<file path="config.mk">
export PLATFORM = ihp-sg13g2
export DESIGN_NAME = slave_cmd_fifo
export DESIGN_NICKNAME = d
export VERILOG_FILES = /design/src/rtl/slave_cmd_pkg.sv /design/src/rtl/sync_fifo_core.sv /design/src/rtl/slave_cmd_fifo.sv
export SDC_FILE = /design/constraint.sdc
export NUM_CORES = 1
export LEC_CHECK = 0
export BUFFER_PORTS_ARGS = -buffer_cell sg13g2_buf_2
export CORE_MARGIN = 24
export CORE_UTILIZATION = 55
export CTS_CLUSTER_DIAMETER = 60
export DETAILED_ROUTE_END_ITERATION = 12
export GPL_TIMING_DRIVEN = 0
export PLACE_DENSITY = 0.76
export SETUP_SLACK_MARGIN = 0.4
export SYNTH_ARGS = -nofsm -noshare
export SYNTH_HDL_FRONTEND = slang
export SYNTH_SLANG_ARGS = --single-unit
</file>
<file path="constraint.sdc">
create_clock -name clk -period 1.36 [get_ports clk]
set_input_delay 0.068 -clock clk [delete_from_list [all_inputs] [get_ports clk]]
set_output_delay 0.068 -clock clk [all_outputs]
set_load 0.02 [all_outputs]
</file>
<file path="src/rtl/slave_cmd_pkg.sv">
// Shared types and command-code helpers for the SPI slave command FIFO.
// Code words are built at MAX_W bits and truncated by the user to W.
package slave_cmd_pkg;

    localparam int MAX_W = 64;

    typedef enum logic [1:0] {
        IDLE     = 2'd0,
        WR_ARMED = 2'd1,
        RD_MODE  = 2'd2
    } state_t;

    function automatic logic [MAX_W-1:0] half_fill(
        input int w,
        input bit upper,
        input bit lower
    );
        logic [MAX_W-1:0] r;
        r = '0;
        for (int i = 0; i < w; i++) begin
            if (i < w / 2) r[i] = lower;
            else           r[i] = upper;
        end
        return r;
    endfunction

    function automatic logic [MAX_W-1:0] cmd_mem(input int w);
        return half_fill(w, 1'b1, 1'b0);
    endfunction

    function automatic logic [MAX_W-1:0] cmd_leg(input int w);
        return half_fill(w, 1'b0, 1'b1);
    endfunction

    function automatic logic [MAX_W-1:0] cmd_flush(input int w);
        return half_fill(w, 1'b1, 1'b1);
    endfunction

    function automatic logic [MAX_W-1:0] cmd_stat(input int w);
        return half_fill(w, 1'b0, 1'b0);
    endfunction

endpackage

</file>
<file path="src/rtl/sync_fifo_core.sv">
// Register-based FIFO with separate occupancy counter.
// The head entry is read combinationally so a pop can be answered at once.
module sync_fifo_core #(
    parameter int W     = 20,
    parameter int DEPTH = 8
) (
    input  logic                       clk,
    input  logic                       rst,
    input  logic                       i_push,
    input  logic                       i_pop,
    input  logic                       i_clear,
    input  logic [W-1:0]               i_wdata,
    output logic [W-1:0]               o_rdata,
    output logic                       o_full,
    output logic                       o_empty,
    output logic [$clog2(DEPTH):0]     o_count
);

    localparam int AW = $clog2(DEPTH);
    localparam logic [AW:0] FULL_CNT = (AW+1)'(DEPTH);

    logic [W-1:0]  r_mem [DEPTH];
    logic [AW-1:0] r_wptr;
    logic [AW-1:0] r_rptr;
    logic [AW:0]   r_count;
    logic          w_do_push;
    logic          w_do_pop;

    assign o_full    = (r_count == FULL_CNT);
    assign o_empty   = (r_count == '0);
    assign o_count   = r_count;
    assign o_rdata   = r_mem[r_rptr];
    assign w_do_push = i_push && !o_full;
    assign w_do_pop  = i_pop && !o_empty;

    always_ff @(posedge clk) begin
        if (w_do_push) begin
            r_mem[r_wptr] <= i_wdata;
        end
    end

    // Pointers wrap on their own; count disambiguates full from empty.
    always_ff @(posedge clk or negedge rst) begin
        if (!rst) begin
            r_wptr  <= '0;
            r_rptr  <= '0;
            r_count <= '0;
        end else if (i_clear) begin
            r_wptr  <= '0;
            r_rptr  <= '0;
            r_count <= '0;
        end else if (w_do_push) begin
            r_wptr  <= r_wptr + 1'b1;
            r_count <= r_count + 1'b1;
        end else if (w_do_pop) begin
            r_rptr  <= r_rptr + 1'b1;
            r_count <= r_count - 1'b1;
        end
    end

endmodule

</file>
<file path="src/rtl/slave_cmd_fifo.sv">
// Command decoder and reply path between the SPI slave and the word FIFO.
// Received words are registered once, then acted on at the following edge.
module slave_cmd_fifo
    import slave_cmd_pkg::*;
#(
    parameter int           W          = 20,
    parameter int           DEPTH      = 8,
    parameter logic [W-1:0] EMPTY_WORD = {W{1'b0}}
) (
    input  logic                   clk,
    input  logic                   rst,
    input  logic                   o_RX_DV,
    input  logic [W-1:0]           o_RX_Byte,
    output logic                   i_TX_DV,
    output logic [W-1:0]           i_TX_Byte,
    output logic                   full,
    output logic                   empty,
    output logic [$clog2(DEPTH):0] count,
    output logic                   err_ovf,
    output logic                   err_udf
);

    localparam int AW = $clog2(DEPTH);
    localparam int CW = AW + 1;

    localparam logic [W-1:0] C_MEM   = W'(cmd_mem(W));
    localparam logic [W-1:0] C_LEG   = W'(cmd_leg(W));
    localparam logic [W-1:0] C_FLUSH = W'(cmd_flush(W));
    localparam logic [W-1:0] C_STAT  = W'(cmd_stat(W));

    state_t         r_state;
    logic           r_rx_dv;
    logic [W-1:0]   r_rx_word;

    logic           w_is_mem;
    logic           w_is_leg;
    logic           w_is_flush;
    logic           w_is_stat;
    logic           w_push;
    logic           w_pop;
    logic           w_clear;
    logic [W-1:0]   w_rdata;
    logic [W-1:0]   w_stat_word;
    logic           w_full;
    logic           w_empty;
    logic [CW-1:0]  w_count;

    assign w_is_mem   = (r_rx_word == C_MEM);
    assign w_is_leg   = (r_rx_word == C_LEG);
    assign w_is_flush = (r_rx_word == C_FLUSH);
    assign w_is_stat  = (r_rx_word == C_STAT);

    assign w_push  = r_rx_dv && (r_state == WR_ARMED);
    assign w_pop   = r_rx_dv && (r_state == RD_MODE);
    assign w_clear = r_rx_dv && (r_state == IDLE) && w_is_flush;

    assign full  = w_full;
    assign empty = w_empty;
    assign count = w_count;

    always_comb begin
        w_stat_word         = '0;
        w_stat_word[W-1]    = err_ovf;
        w_stat_word[W-2]    = err_udf;
        w_stat_word[CW-1:0] = w_count;
    end

    sync_fifo_core #(
        .W     (W),
        .DEPTH (DEPTH)
    ) u_core (
        .clk     (clk),
        .rst     (rst),
        .i_push  (w_push),
        .i_pop   (w_pop),
        .i_clear (w_clear),
        .i_wdata (r_rx_word),
        .o_rdata (w_rdata),
        .o_full  (w_full),
        .o_empty (w_empty),
        .o_count (w_count)
    );

    always_ff @(posedge clk or negedge rst) begin
        if (!rst) begin
            r_rx_dv   <= 1'b0;
            r_rx_word <= '0;
        end else begin
            r_rx_dv   <= o_RX_DV;
            if (o_RX_DV) begin
                r_rx_word <= o_RX_Byte;
            end
        end
    end

    always_ff @(posedge clk or negedge rst) begin
        if (!rst) begin
            r_state   <= IDLE;
            i_TX_DV   <= 1'b0;
            i_TX_Byte <= '0;
            err_ovf   <= 1'b0;
            err_udf   <= 1'b0;
        end else begin
            i_TX_DV <= 1'b0;
            if (r_rx_dv) begin
                unique case (r_state)
                    IDLE: begin
                        unique case (1'b1)
                            w_is_mem: r_state <= WR_ARMED;
                            w_is_leg: r_state <= RD_MODE;
                            w_is_flush: begin
                                err_ovf <= 1'b0;
                                err_udf <= 1'b0;
                            end
                            w_is_stat: begin
                                i_TX_DV   <= 1'b1;
                                i_TX_Byte <= w_stat_word;
                            end
                            default: ;
                        endcase
                    end
                    WR_ARMED: begin
                        if (w_full) begin
                            err_ovf <= 1'b1;
                        end
                        r_state <= IDLE;
                    end
                    RD_MODE: begin
                        i_TX_DV <= 1'b1;
                        if (w_empty) begin
                            i_TX_Byte <= EMPTY_WORD;
                            err_udf   <= 1'b1;
                            r_state   <= IDLE;
                        end else begin
                            i_TX_Byte <= w_rdata;
                        end
                    end
                    default: r_state <= IDLE;
                endcase
            end
        end
    end

endmodule

</file>
---- Yosys cells after proc, flatten, opt, wreduce, memory -nomap -nowiden ----
Memory sizes are Yosys's and may differ from the RTL's.
Cells that the tools add are included.
word-level totals
  input port bits ......................... 23
  RAM bits ................................ 160
  word-level logic and storage cells ...... 72
  memories ................................ 1
  bits in registers ....................... 56
memories
  memory        depth  width  rd ports  clocked after Yosys merged registers in  wr ports  line                  RTL
  u_core.r_mem  8      20     1         0                                        1         sync_fifo_core.sv:22  logic [W-1:0] r_mem [DEPTH];
operators by class
  add/subtract/negate cells ............... 4
  reduce and logical (&&, ||, !) cells .... 21
  muxes and demuxes ....................... 24
  equal/unequal tests ..................... 12
operator list
  kind                  number
  $eq 20x20->1 const B  2
  $mux 20               2
  $pmux 20 s2           1
  $eq 20x10->1 const B  1
  $logic_not 20->1      1
  $mux 3                5
  $mux 4                3
  $pmux 2 s2            2
  $reduce_and 4->1      2
  $reduce_bool 2->1     4
  $mux 1                7
  $add 3x1->3 const B   2
  $logic_and 1x1->1     6
  $ne 2x1->1 const B    3
  $pmux 1 s2            3
  $reduce_and 3->1      2
  $add 4x1->4 const B   1
  $eq 4x4->1 const B    1
  $logic_not 4->1       1
  $ne 2x2->1 const B    2
  $sub 4x1->4 const B   1
  $ne 3x3->1 const B    1
  $reduce_bool 3->1     1
  $eq 2x1->1 const B    1
  other kinds (5)       6

---- Longest topological paths before layout ----
Gate-level depths: netlist of the first run.
  depth in word-level cells ............... 6
  mapped depth ............................ 9
  depth with buffers taken out ............ 7

---- Modules after synthesis ----
Synthesis of the first run repeated with hierarchy kept, for this count alone.
unflattened totals
  cell total of the unflattened synthesis .. 675
  area total of the unflattened synthesis .. 18476.0 sq um
by module, submodules not included
  module          instances  area an instance (sq um)  cells an instance
  sync_fifo_core  1          14772.8                   520
  slave_cmd_fifo  1          3703.2                    155

---- Worst setup path before layout of the first run ----
OpenSTA, ideal clock, no wires.
  path type ............................... flip-flop to flip-flop
  from .................................... register u_core.r_count[1], in the netlist u_core.o_count[1]
  to ...................................... memory u_core.r_mem[3][7]
  stages on the path, launching flop included .. 9
  slack ................................... 0.138 ns
  period minus slack after synthesis ...... 1.222 ns
  required time ........................... 1.238 ns
  arrival ................................. 1.100 ns
  cell sequence ........................... dfrbpq_1 -> buf_16 -> nor3_2 -> a21oi_2 -> nand2_2 -> or3_1 -> buf_2 -> buf_8 -> mux2_1
on the way
  longest elaborated chain between the ends .. 5
ends and longest elaborated chain
  what                          line                  RTL
  start, declared               sync_fifo_core.sv:25  logic [AW:0] r_count;
  start signal, assigned        sync_fifo_core.sv:54  r_count <= r_count + 1'b1;
  start signal, assigned        sync_fifo_core.sv:57  r_count <= r_count - 1'b1;
  $eq 4x4->1                    sync_fifo_core.sv:29  assign o_full = (r_count == FULL_CNT);
  $logic_not 1->1               sync_fifo_core.sv:33  assign w_do_push = i_push && !o_full;
  $logic_and 1x1->1             sync_fifo_core.sv:33
  $mux 1                        sync_fifo_core.sv:37  if (w_do_push) begin
  $mux 1 (implied by the code)  sync_fifo_core.sv:38  r_mem[r_wptr] <= i_wdata;
  end, declared                 sync_fifo_core.sv:22
No other way between the ends.

---- Final worst setup path of the first run ----
  from .................................... register u_core.r_count[1], in the netlist u_core.o_count[1]
  to ...................................... memory u_core.r_mem[5][7]
The elaborated chain is that of the path after synthesis.

==> results of run 1 <==
## synthesized netlist by cell type, types with 3 or more instances
cell and count:
a21o_1 4, a21oi_1 26, a22oi_1 3, and2_1 4, buf_1 8, buf_2 37
buf_4 8, buf_8 19, dfrbpq_1 216, inv_1 4, mux2_1 200, mux4_1 40
nand2_1 29, nand2b_1 19, nand3_1 3, nand4_1 5, nor2_1 12, nor2_2 3
nor2b_1 7, nor3_2 5, o21ai_1 12, or2_1 4, or4_1 4, xnor2_1 5
## kinds of logic after synthesis
group                     Yosys count  synth area share [%]
other                               1                0.0394
AOI/OAI and AO/OA                  49                  2.64
buffers and inverters              78                  5.63
DFF                               216                  57.5
and+or+nand+nor                   108                  5.68
muxes                             241                  28.1
xor gates and xnor gates            6                 0.473
## critical path, delay by kind of cell, from the launching register on
family,cells,cell delay (ps)
simple gates,3,300
mux,1,160
buf+inv,6,510
flops,1,200
compound gates,1,140
## report_power, final
group          switching [mW]  internal, mW
clock network            2.06          4.18
logic                   0.287         0.262
registers              0.0281          8.67
## area by class of cell
| cell class | count | area share, % |
|---|---|---|
| buffer | 73 | 5.89 |
| multi-input combinational | 404 | 26.9 |
| clock buffer | 45 | 6.93 |
| timing repair buffer | 209 | 14.1 |
| tie | 160 | 4.52 |
| clock inverter | 7 | 0.170 |
| sequential | 216 | 41.3 |
| inverter | 5 | 0.127 |
## sequential cells by signal (all words and copies together) (netlist names)
register	count
err_udf	1
r_rx_dv	1
u_core.o_count	4
r_state	2
err_ovf	1
u_core.r_wptr	3
u_core.r_mem	160
u_core.r_rptr	3
r_rx_word	20
i_TX_Byte	20
i_TX_DV	1
## repair_timing
action                     in CTS  in global routing
hold endpoints to repair       21                  0
setup buffers                  51                 19
hold buffers                   21                  0
gates resized for setup       198                 39
pin swaps                      22                 25
setup endpoints to repair     197                221
## worst paths after layout
kind / startpoint / endpoint / slack, ps
setup reg to reg: u_core.o_count[1]$_DFFE_PN0P_ / u_core.r_mem[5][7]$_DFFE_PP_ / -70
max in group asynchronous: rst / i_TX_Byte[3]$_DFFE_PN0P_ / 480
hold reg to reg: i_TX_Byte[14]$_DFFE_PN0P_ / i_TX_Byte[14]$_DFFE_PN0P_ / 310
min in group asynchronous: rst / r_rx_word[13]$_DFFE_PN0P_ / 340
setup / recovery: u_core.o_count[1]$_DFFE_PN0P_ / u_core.r_mem[5][7]$_DFFE_PP_ / -70
hold / removal: o_RX_DV / r_rx_dv$_DFF_PN0_ / 290
## stage by stage
step / area, um^2 / hold WS [ps] / TNS, ps / util (%) / setup WS, ps
4_1_cts: 25200 / 254 / -1080 / 77.5 / -77.4
3_3_place_gp: 20400 / 186 / -729 / 62.9 / -49.1
5_1_grt: 25700 / 269 / -9060 / 79.0 / -139
2_1_floorplan: 20000 / 100 / 0 / - / 216
3_5_place_dp: 20900 / 187 / -55570 / 64.4 / -613
6_report: 25700 / 286 / -1710 / 79.0 / -66.0
## per-layer routing
metal   global-route usage, %  vias up  wire length [um]
Metal5                      0        -                 8
Metal2                   24.6     3439             22600
Metal4                  0.750        2              2200
Metal1                      -     3398                 -
Metal3                   15.1      239             17100
==> metrics.txt, run 1 <==
status finished, violations left; failing checks setup timing; Final nets 1,131; GRT overflow 0; worst hold path depth 2; critical-path cell list buf_16 -> buf_16 -> nor3_2 -> a21oi_2 -> nand2_2 -> buf_2 -> or2_1 -> buf_2 -> buf_8 -> buf_16 -> mux2_1; Leak 717 nW; max-fanout violation count 0; vias 7,078; critical path data required time 1530 ps; Min-Delay Path Class in -> reg; Reg clk slew, reported paths 30 ps; # diodes 0; die height 231 um; final setup fails 44; Tcrit/Tclk final 105%; DRT antenna net count 0; commonest non-fill, non-tap cells in the layout 204 x dfrbpq_1, 200 x mux2_1, 160 x tiehi; CP max stage delay 200 ps; Slew headroom 88.3%; worst slew pin tran between 200 and 300 ps; max cap viols 0; 1st-pass router iterations 4; CTS root buf buf_8; CTS buffer count 39; detailed placement HPWL approximately 28,000 um; Tap Cells 0; register bit count reported by yosys 216; P&R area growth vs syn 39.4%; share of cells above drive strength 1 roughly 28%; CTS tree built; multi-input logic area about 0.007 mm^2; IO Count 52; GP Congestion 0.529; ranking of synthesized cells by area dfrbpq_1 57%, mux2_1 20%, mux4_1 8.3%; detailed-route DRC error count 0; VDD IR-drop max 7.78 mV; Design Power ~15 mW; first-pass GRT wire length 59,500 um; DRT iter0 DRCs 418; starting density of the core 56.7%; CP endpoint kind register; Rows 47; Hold Vio Cnt, Final 0; Routed wire per std cell 37.5 um; RSZ-0062 raised after global routing true; Top FF cell, synth dfrbpq_1; area share of the largest cell type after synthesis 57.5%; gr usage total under 10%; Final Non-Filler Cells 1,119; synth unique cells 39; sequential cell area 0.0106 mm^2; post-DR vias/cell 6.33; routed wire length around 42,000 um; vias in the first global route 7,403; Buffers on Ports 51; Mapped Cells around 700; FF-to-FF path depth 11; H-tree depth 3; Worst-Skew Late Latency 300 ps; final worst slack -66.0 ps; Ys Warns 1; # clock sinks 216; CP Class reg -> reg; Critical Path AT 1600 ps; area of the die roughly 0.053 mm^2; Yosys top cell by area dfrbpq_1; Final min period between 1000 and 1500 ps; largest net degree at the start of global routing 9; Fin Clk Skew 7.38 ps; most used cell, CP buf_16; Slew Viols, Final 0; Power Density 603 mW/mm^2; Slowest cell on crit path dfrbpq_2; Placed Cells 976; Max Buffers Root-to-Sink 3; initial antenna violation count 0; Core ar. roughly 0.032 mm^2; syn avg cell area 26.3 um^2; Filler cells 1,024; Die X-Extent 231 um; Setup crit start kind register; commonest non-fill, non-tap cell in the layout dfrbpq_1; FMAX 0.701 GHz; Post-Synthesis Cell Area 0.0184 mm^2; sequential area share after synthesis 57.5%; CP Max Fanout 8
No activity file was read; power rests on OpenSTA's default activity.
==> run 2, diff against run 1 <==
Settings changed: CORE_UTILIZATION 55 to 60, PLACE_DENSITY 0.76 to 0.93.
==> run 2 against run 1 <==
Critical path depth grew 3; worst hold slack lost 160 ps; critical path type unchanged; non-clock buffer count grew 14; die area shrank 6.6%; the run still ends with setup timing unresolved; final cell count is the same; via count grew 18%; clock power shrank 14%; largest power group unchanged; clock skew grew 1.1 ps.
==> metrics.txt, run 2 (synthesis gave the netlist of run 1 again) <==
CP max stage delay 200 ps; max cap viols 0; GR Util Metal3 17.6%; status finished, violations left; DRT iter0 DRCs between 800 and 900; worst hold path depth 3; DRT antenna net count 0; area of the die 0.0498 mm^2; die height ~220 um; 1st-pass router iterations 5; Leak 576 nW; FMAX 0.608 GHz; starting density of the core 61.8%; GRT Metal2 Usage approximately a third; CP Class reg -> reg; detailed-route DRC error count 0; RSZ-0062 raised after global routing true; Reg clk slew, reported paths 30 ps; Buffers on Ports 51; commonest non-fill, non-tap cells in the layout 200 x mux2_1, 200 x dfrbpq_1, 160 x tiehi; Min-Delay Path Class in -> reg; initial antenna violation count 0; CTS root buf buf_8; final worst slack -285 ps; vias 8,364; Design Power 14.7 mW; Slew headroom between 80% and 90%; GR peak layer Metal2; Die X-Extent 223 um; FF-to-FF path depth 14; Top reg by flops u_core.r_mem; Worst-Skew Late Latency between 300 and 400 ps; Critical Path AT 1830 ps; Slew Viols, Final 0; IO Count 52; Max Buffers Root-to-Sink 3; Hold Vio Cnt, Final 0; Final min period 1650 ps; Placed Cells between 900 and 1,000; # clock sinks approximately 220; Final Non-Filler Cells between 1,000 and 1,500; CP endpoint kind register; # diodes 0; Tcrit/Tclk final 121%; detailed placement HPWL roughly 26,000 um; GRT overflow 0; biggest regs u_core.r_mem: 160 flops, i_TX_Byte: 20 flops, r_rx_word: 20 flops; Slowest cell on crit path dfrbpq_2; max-fanout violation count 0; first-pass GRT wire length approximately 72,000 um; routed wire length 55,500 um; Tap Cells 0; gr usage total between 10% and 20%; GR Util Metal4 about 1.9%; VDD IR-drop max ~9.8 mV; final setup fails 195; Fin Clk Skew 8.52 ps; failing checks setup timing; CTS buffer count 33; critical-path cell list buf_16 -> buf_16 -> nor3_2 -> buf_1 -> buf_1 -> buf_1 -> buf_2 -> buf_1 -> buf_1 -> buf_2 -> buf_2 -> a22oi_1 -> nand2b_1 -> a22oi_1; most used cell, CP buf_1; largest net degree at the start of global routing 9; CTS tree built; CP Max Fanout 3; critical path data required time 1540 ps; share of cells above drive strength 1 27.3%; Setup crit start kind register; total negative setup slack -20,330 ps; vias in the first global route 8,048; Core ar. 0.0298 mm^2; Power Density 575 mW/mm^2; Routed wire per std cell approximately 50 um; Rows 45; worst slew pin tran 324 ps; P&R area growth vs syn 38.6%; GP Congestion 0.492; post-DR vias/cell 7.47; Final nets between 1,000 and 1,500; H-tree depth 2; max FFs per register 160
==> run 2: cell types whose count changed in the layout (fill, tap and decap cells not counted), sizes merged <==
cell / before / now
buf: 306 / 309
inv: 12 / 9
==> run 2: cell type report <==
cell class              instances  area, um^2
repair buffers                223        3820
clock buffers                  34        1410
multi-input cells             404        6930
fillers                       686        4270
plain buffers                  73        1550
inverters                       5        32.7
tie cells                     160        1160
clock inverters                 4        23.6
flip-flops and latches        216       10600
==> run 2: path summary, 6_finish.rpt <==
| kind | from | to | slack (ps) |
|---|---|---|---|
| min in group asynchronous | rst | r_rx_word[13]$_DFFE_PN0P_ | 430 |
| worst min register to register | u_core.r_mem[4][10]$_DFFE_PP_ | u_core.r_mem[4][10]$_DFFE_PP_ | 320 |
| worst min-delay path | o_RX_DV | r_rx_word[14]$_DFFE_PN0P_ | 130 |
| worst max register to register | u_core.o_count[1]$_DFFE_PN0P_ | u_core.o_count[3]$_DFFE_PN0P_ | -290 |
| worst max-delay path | u_core.o_count[1]$_DFFE_PN0P_ | u_core.o_count[3]$_DFFE_PN0P_ | -290 |
| max in group asynchronous | rst | err_ovf$_DFFE_PN0P_ | 440 |
==> run 2: critical path, delay by kind of cell (launching register included) <==
kind | cells | cell delay (ps)
compound gates | 2 | 220
simple gates | 2 | 310
buf+inv | 10 | 790
flops | 1 | 200
==> run 2: timing repair <==
item,in CTS,in global routing
setup buffers,64,20
pin swaps,28,28
endpoints found under the setup margin,205,205
hold endpoints to repair,21,0
gates resized for setup,197,52
hold buffers,21,0
==> run 2: routing by layer <==
metal | routed length (um) | vias up
Metal5 | 63 | -
Metal4 | 6320 | 10
Metal3 | 21000 | 704
Metal1 | - | 3416
Metal2 | 28100 | 4234
==> run 2: per-stage QoR <==
step,setup WS [ps],hold slack (ps),area [um^2],utilization (%)
after detailed placement,-625,187,20900,70.2
after global routing,-365,99.7,25500,85.7
after CTS,-59.2,124,24900,83.5
final,-285,127,25500,85.7
after floorplan,216,100,20000,-
after global placement,-15.3,186,20400,68.6
==> run 2: report_power, final <==
group | switching (mW) | internal (mW) | total (mW)
registers | 0.0354 | 8.66 | 8.70
logic | 0.347 | 0.294 | 0.641
clock network | 2.03 | 3.31 | 5.34
==> run 3, diff against run 2 <==
Settings changed: RECOVER_POWER set to 25, SYNTH_HIERARCHICAL set to 1.
==> run 3 against run 2 <==
The run still ends with setup timing unresolved; largest power group unchanged; sequential cell count is the same; final area shrank 2.2%; first-iteration DRC count shrank 15%; power shrank 2.1%; register-to-register slack is essentially flat; critical path depth shrank 3; via count shrank 2.7%.
==> metrics.txt, run 3 <==
Placed Area 0.0207 mm^2; initial antenna violation count 0; VDD IR-drop max 7.99 mV; H-tree depth 2; DR top layer Metal5; CP max stage delay 200 ps; commonest non-fill, non-tap cells in the layout 220 x mux2_1, 197 x dfrbpq_1, 160 x tiehi; Buffers on Ports 51; starting density of the core 62.0%; syn avg cell area 27.4 um^2; Tap Cells 0; critical path data required time 1530 ps; Final min period between 1500 and 2000 ps; Die X-Extent approximately 220 um; status finished, violations left; biggest regs u_core/r_mem: 160 flops, i_TX_Byte: 20 flops, r_rx_word: 20 flops; Min-Delay Path Class in -> reg; Worst-Skew Late Latency 300 ps; Metal4 WL 6570 um; Top FF cell, synth dfrbpq_1; Leak 599 nW; Power Density 576 mW/mm^2; largest net degree at the start of global routing 9; Slew headroom between 80 and 90%; most common cell in the netlist mux2_1; Setup WS pre-CTS -765 ps; Core ar. 0.0298 mm^2; CTS root buf buf_8; Reg clk slew, reported paths 30 ps; failing checks setup timing; CP Max Fanout 8; synth unique cells 36; area of the die 0.0499 mm^2; 1st-pass router iterations 5; top cells by count, synth 220 x mux2_1, 216 x dfrbpq_1, 40 x mux4_1; max-fanout violation count 0; die height 223 um; share of cells above drive strength 1 27.2%; GRT overflow 0; Rows 45; Design Power 14.4 mW; Hold Vio Cnt, Final 0; Slowest cell on crit path dfrbpq_2; register bit count reported by yosys about 220; P&R area growth vs syn 35.2%; IO Count between 50 and 60; Filler cells 732; Metal3 WL roughly 21,000 um; area share of the largest cell type after synthesis 57.3%; max FFs per register 160; Critical Path AT 1810 ps; post-DR vias/cell ~7.6; Top reg by flops u_core/r_mem; commonest non-fill, non-tap cell in the layout mux2_1; Final nets 1,092; vias in the first global route slightly below 8,000; final worst slack -275 ps; first-pass GRT wire length 68,600 um; RSZ-0062 raised after global routing true; CP Class reg -> reg; CTS tree built; fin util between 80% and 90%; CP top delay family buffers and inverters; sequential area share after synthesis roughly 57%; critical-path cell list buf_16 -> or3_1 -> buf_8 -> o21ai_1 -> buf_2 -> buf_8 -> or3_1 -> buf_8 -> buf_16 -> buf_16 -> mux2_1; cell area after layout roughly 0.025 mm^2; Setup crit start kind register; Routed wire per std cell 51.1 um; total negative setup slack -38,210 ps; routed wire length 54,800 um; DRT antenna net count 0; Worst Path Buf+Inv 7; FMAX around 0.6 GHz; detailed placement HPWL about 24,000 um; GP Congestion 0.460; # diodes 0; CP endpoint kind register; Tcrit/Tclk final 120%; Mapped Cells 675; detailed-route DRC error count 0; worst slew pin tran 319 ps; Ys Warns 4; Slew Viols, Final 0; vias 8,138; DRT iter0 DRCs 714; # clock sinks 216; gr usage total 12.2%; Max Buffers Root-to-Sink 3; WL Metal2 27,400 um; Yosys top cell by area dfrbpq_1; max cap viols 0; Fin Clk Skew 11.9 ps; final setup fails 191; Post-Synthesis Cell Area about 0.018 mm^2; ranking of synthesized cells by area dfrbpq_1 57%, mux2_1 22%, mux4_1 8.2%; CTS buffer count 33
==> run 3: cell types whose count changed after synthesis, moves of 4 or more <==
cell / change
buf_4: -6
buf_1: +7
o21ai_1: -5
mux2_1: +20
and2_1: +19
nor3_2: -4
a21oi_1: -17
buf_2: -11
or4_1: -4
nor4_1: +5
nand2b_1: -17
a21o_1: +6
nand2_1: -24
==> run 3: cells by family after synthesis <==
| family | count (synthesis) | synth area share, % |
|---|---|---|
| buf+inv | 73 | 5.56 |
| mux | 262 | 30.1 |
| simple gates | 88 | 4.92 |
| xor+xnor | 4 | 0.314 |
| flops | 216 | 57.3 |
| other cells | 1 | 0.0393 |
| compound gates | 31 | 1.83 |
==> run 3: path summary, 6_finish.rpt <==
path / from / to / slack [ps] / cells after the start
worst max-delay path: u_core/o_count[2]$_DFFE_PN0P_ / u_core/r_mem[3][8]$_DFFE_PP_ / -270 / 11
worst min-delay path: o_RX_Byte[14] / r_rx_word[14]$_DFFE_PN0P_ / 20 / 2
worst max register to register: u_core/o_count[2]$_DFFE_PN0P_ / u_core/r_mem[3][8]$_DFFE_PP_ / -270 / 11
worst min register to register: u_core/r_mem[2][6]$_DFFE_PP_ / u_core/r_mem[2][6]$_DFFE_PP_ / 320 / 1
max in group asynchronous: rst / i_TX_Byte[13]$_DFFE_PN0P_ / 470 / 4
min in group asynchronous: rst / r_rx_word[19]$_DFFE_PN0P_ / 160 / 2
==> run 3: layout make-up <==
type | count | area [um^2] | area share [%]
flip-flops and latches | 216 | 10600 | 42.5
multi-input cells | 385 | 7000 | 28.0
repair buffers | 200 | 3510 | 14.0
clock buffers | 33 | 1390 | 5.56
plain buffers | 66 | 1200 | 4.82
tie cells | 160 | 1160 | 4.65
inverters | 7 | 68.9 | 0.276
clock inverters | 5 | 32.7 | 0.131
==> run 3: timing repair <==
action | CTS | global route
gates resized for setup | 178 | 46
setup endpoints to repair | 197 | 197
setup buffers | 68 | 13
endpoints found under the hold margin | 20 | 0
pin swaps | 31 | 21
hold buffers | 20 | 0
==> run 3: per-layer routing <==
layer	up-vias	GRT usage, %
Metal1	3319	-
Metal2	4138	31.7
Metal3	669	17.0
Metal4	12	2.06
Metal5	-	0
==> run 3: through the flow <==
stage          instances  hold WS [ps]
2_1_floorplan        834           100
3_3_place_gp         885           186
3_5_place_dp         933           190
4_1_cts             1059          5.52
5_1_grt             1072          2.32
6_report            1072          18.4
==> run 3: report_power, final <==
| group | internal, mW | switching, mW |
|---|---|---|
| Combinational | 0.141 | 0.274 |
| Clock | 3.26 | 1.97 |
| Sequential | 8.67 | 0.0610 |
| Total | 12.1 | 2.31 |
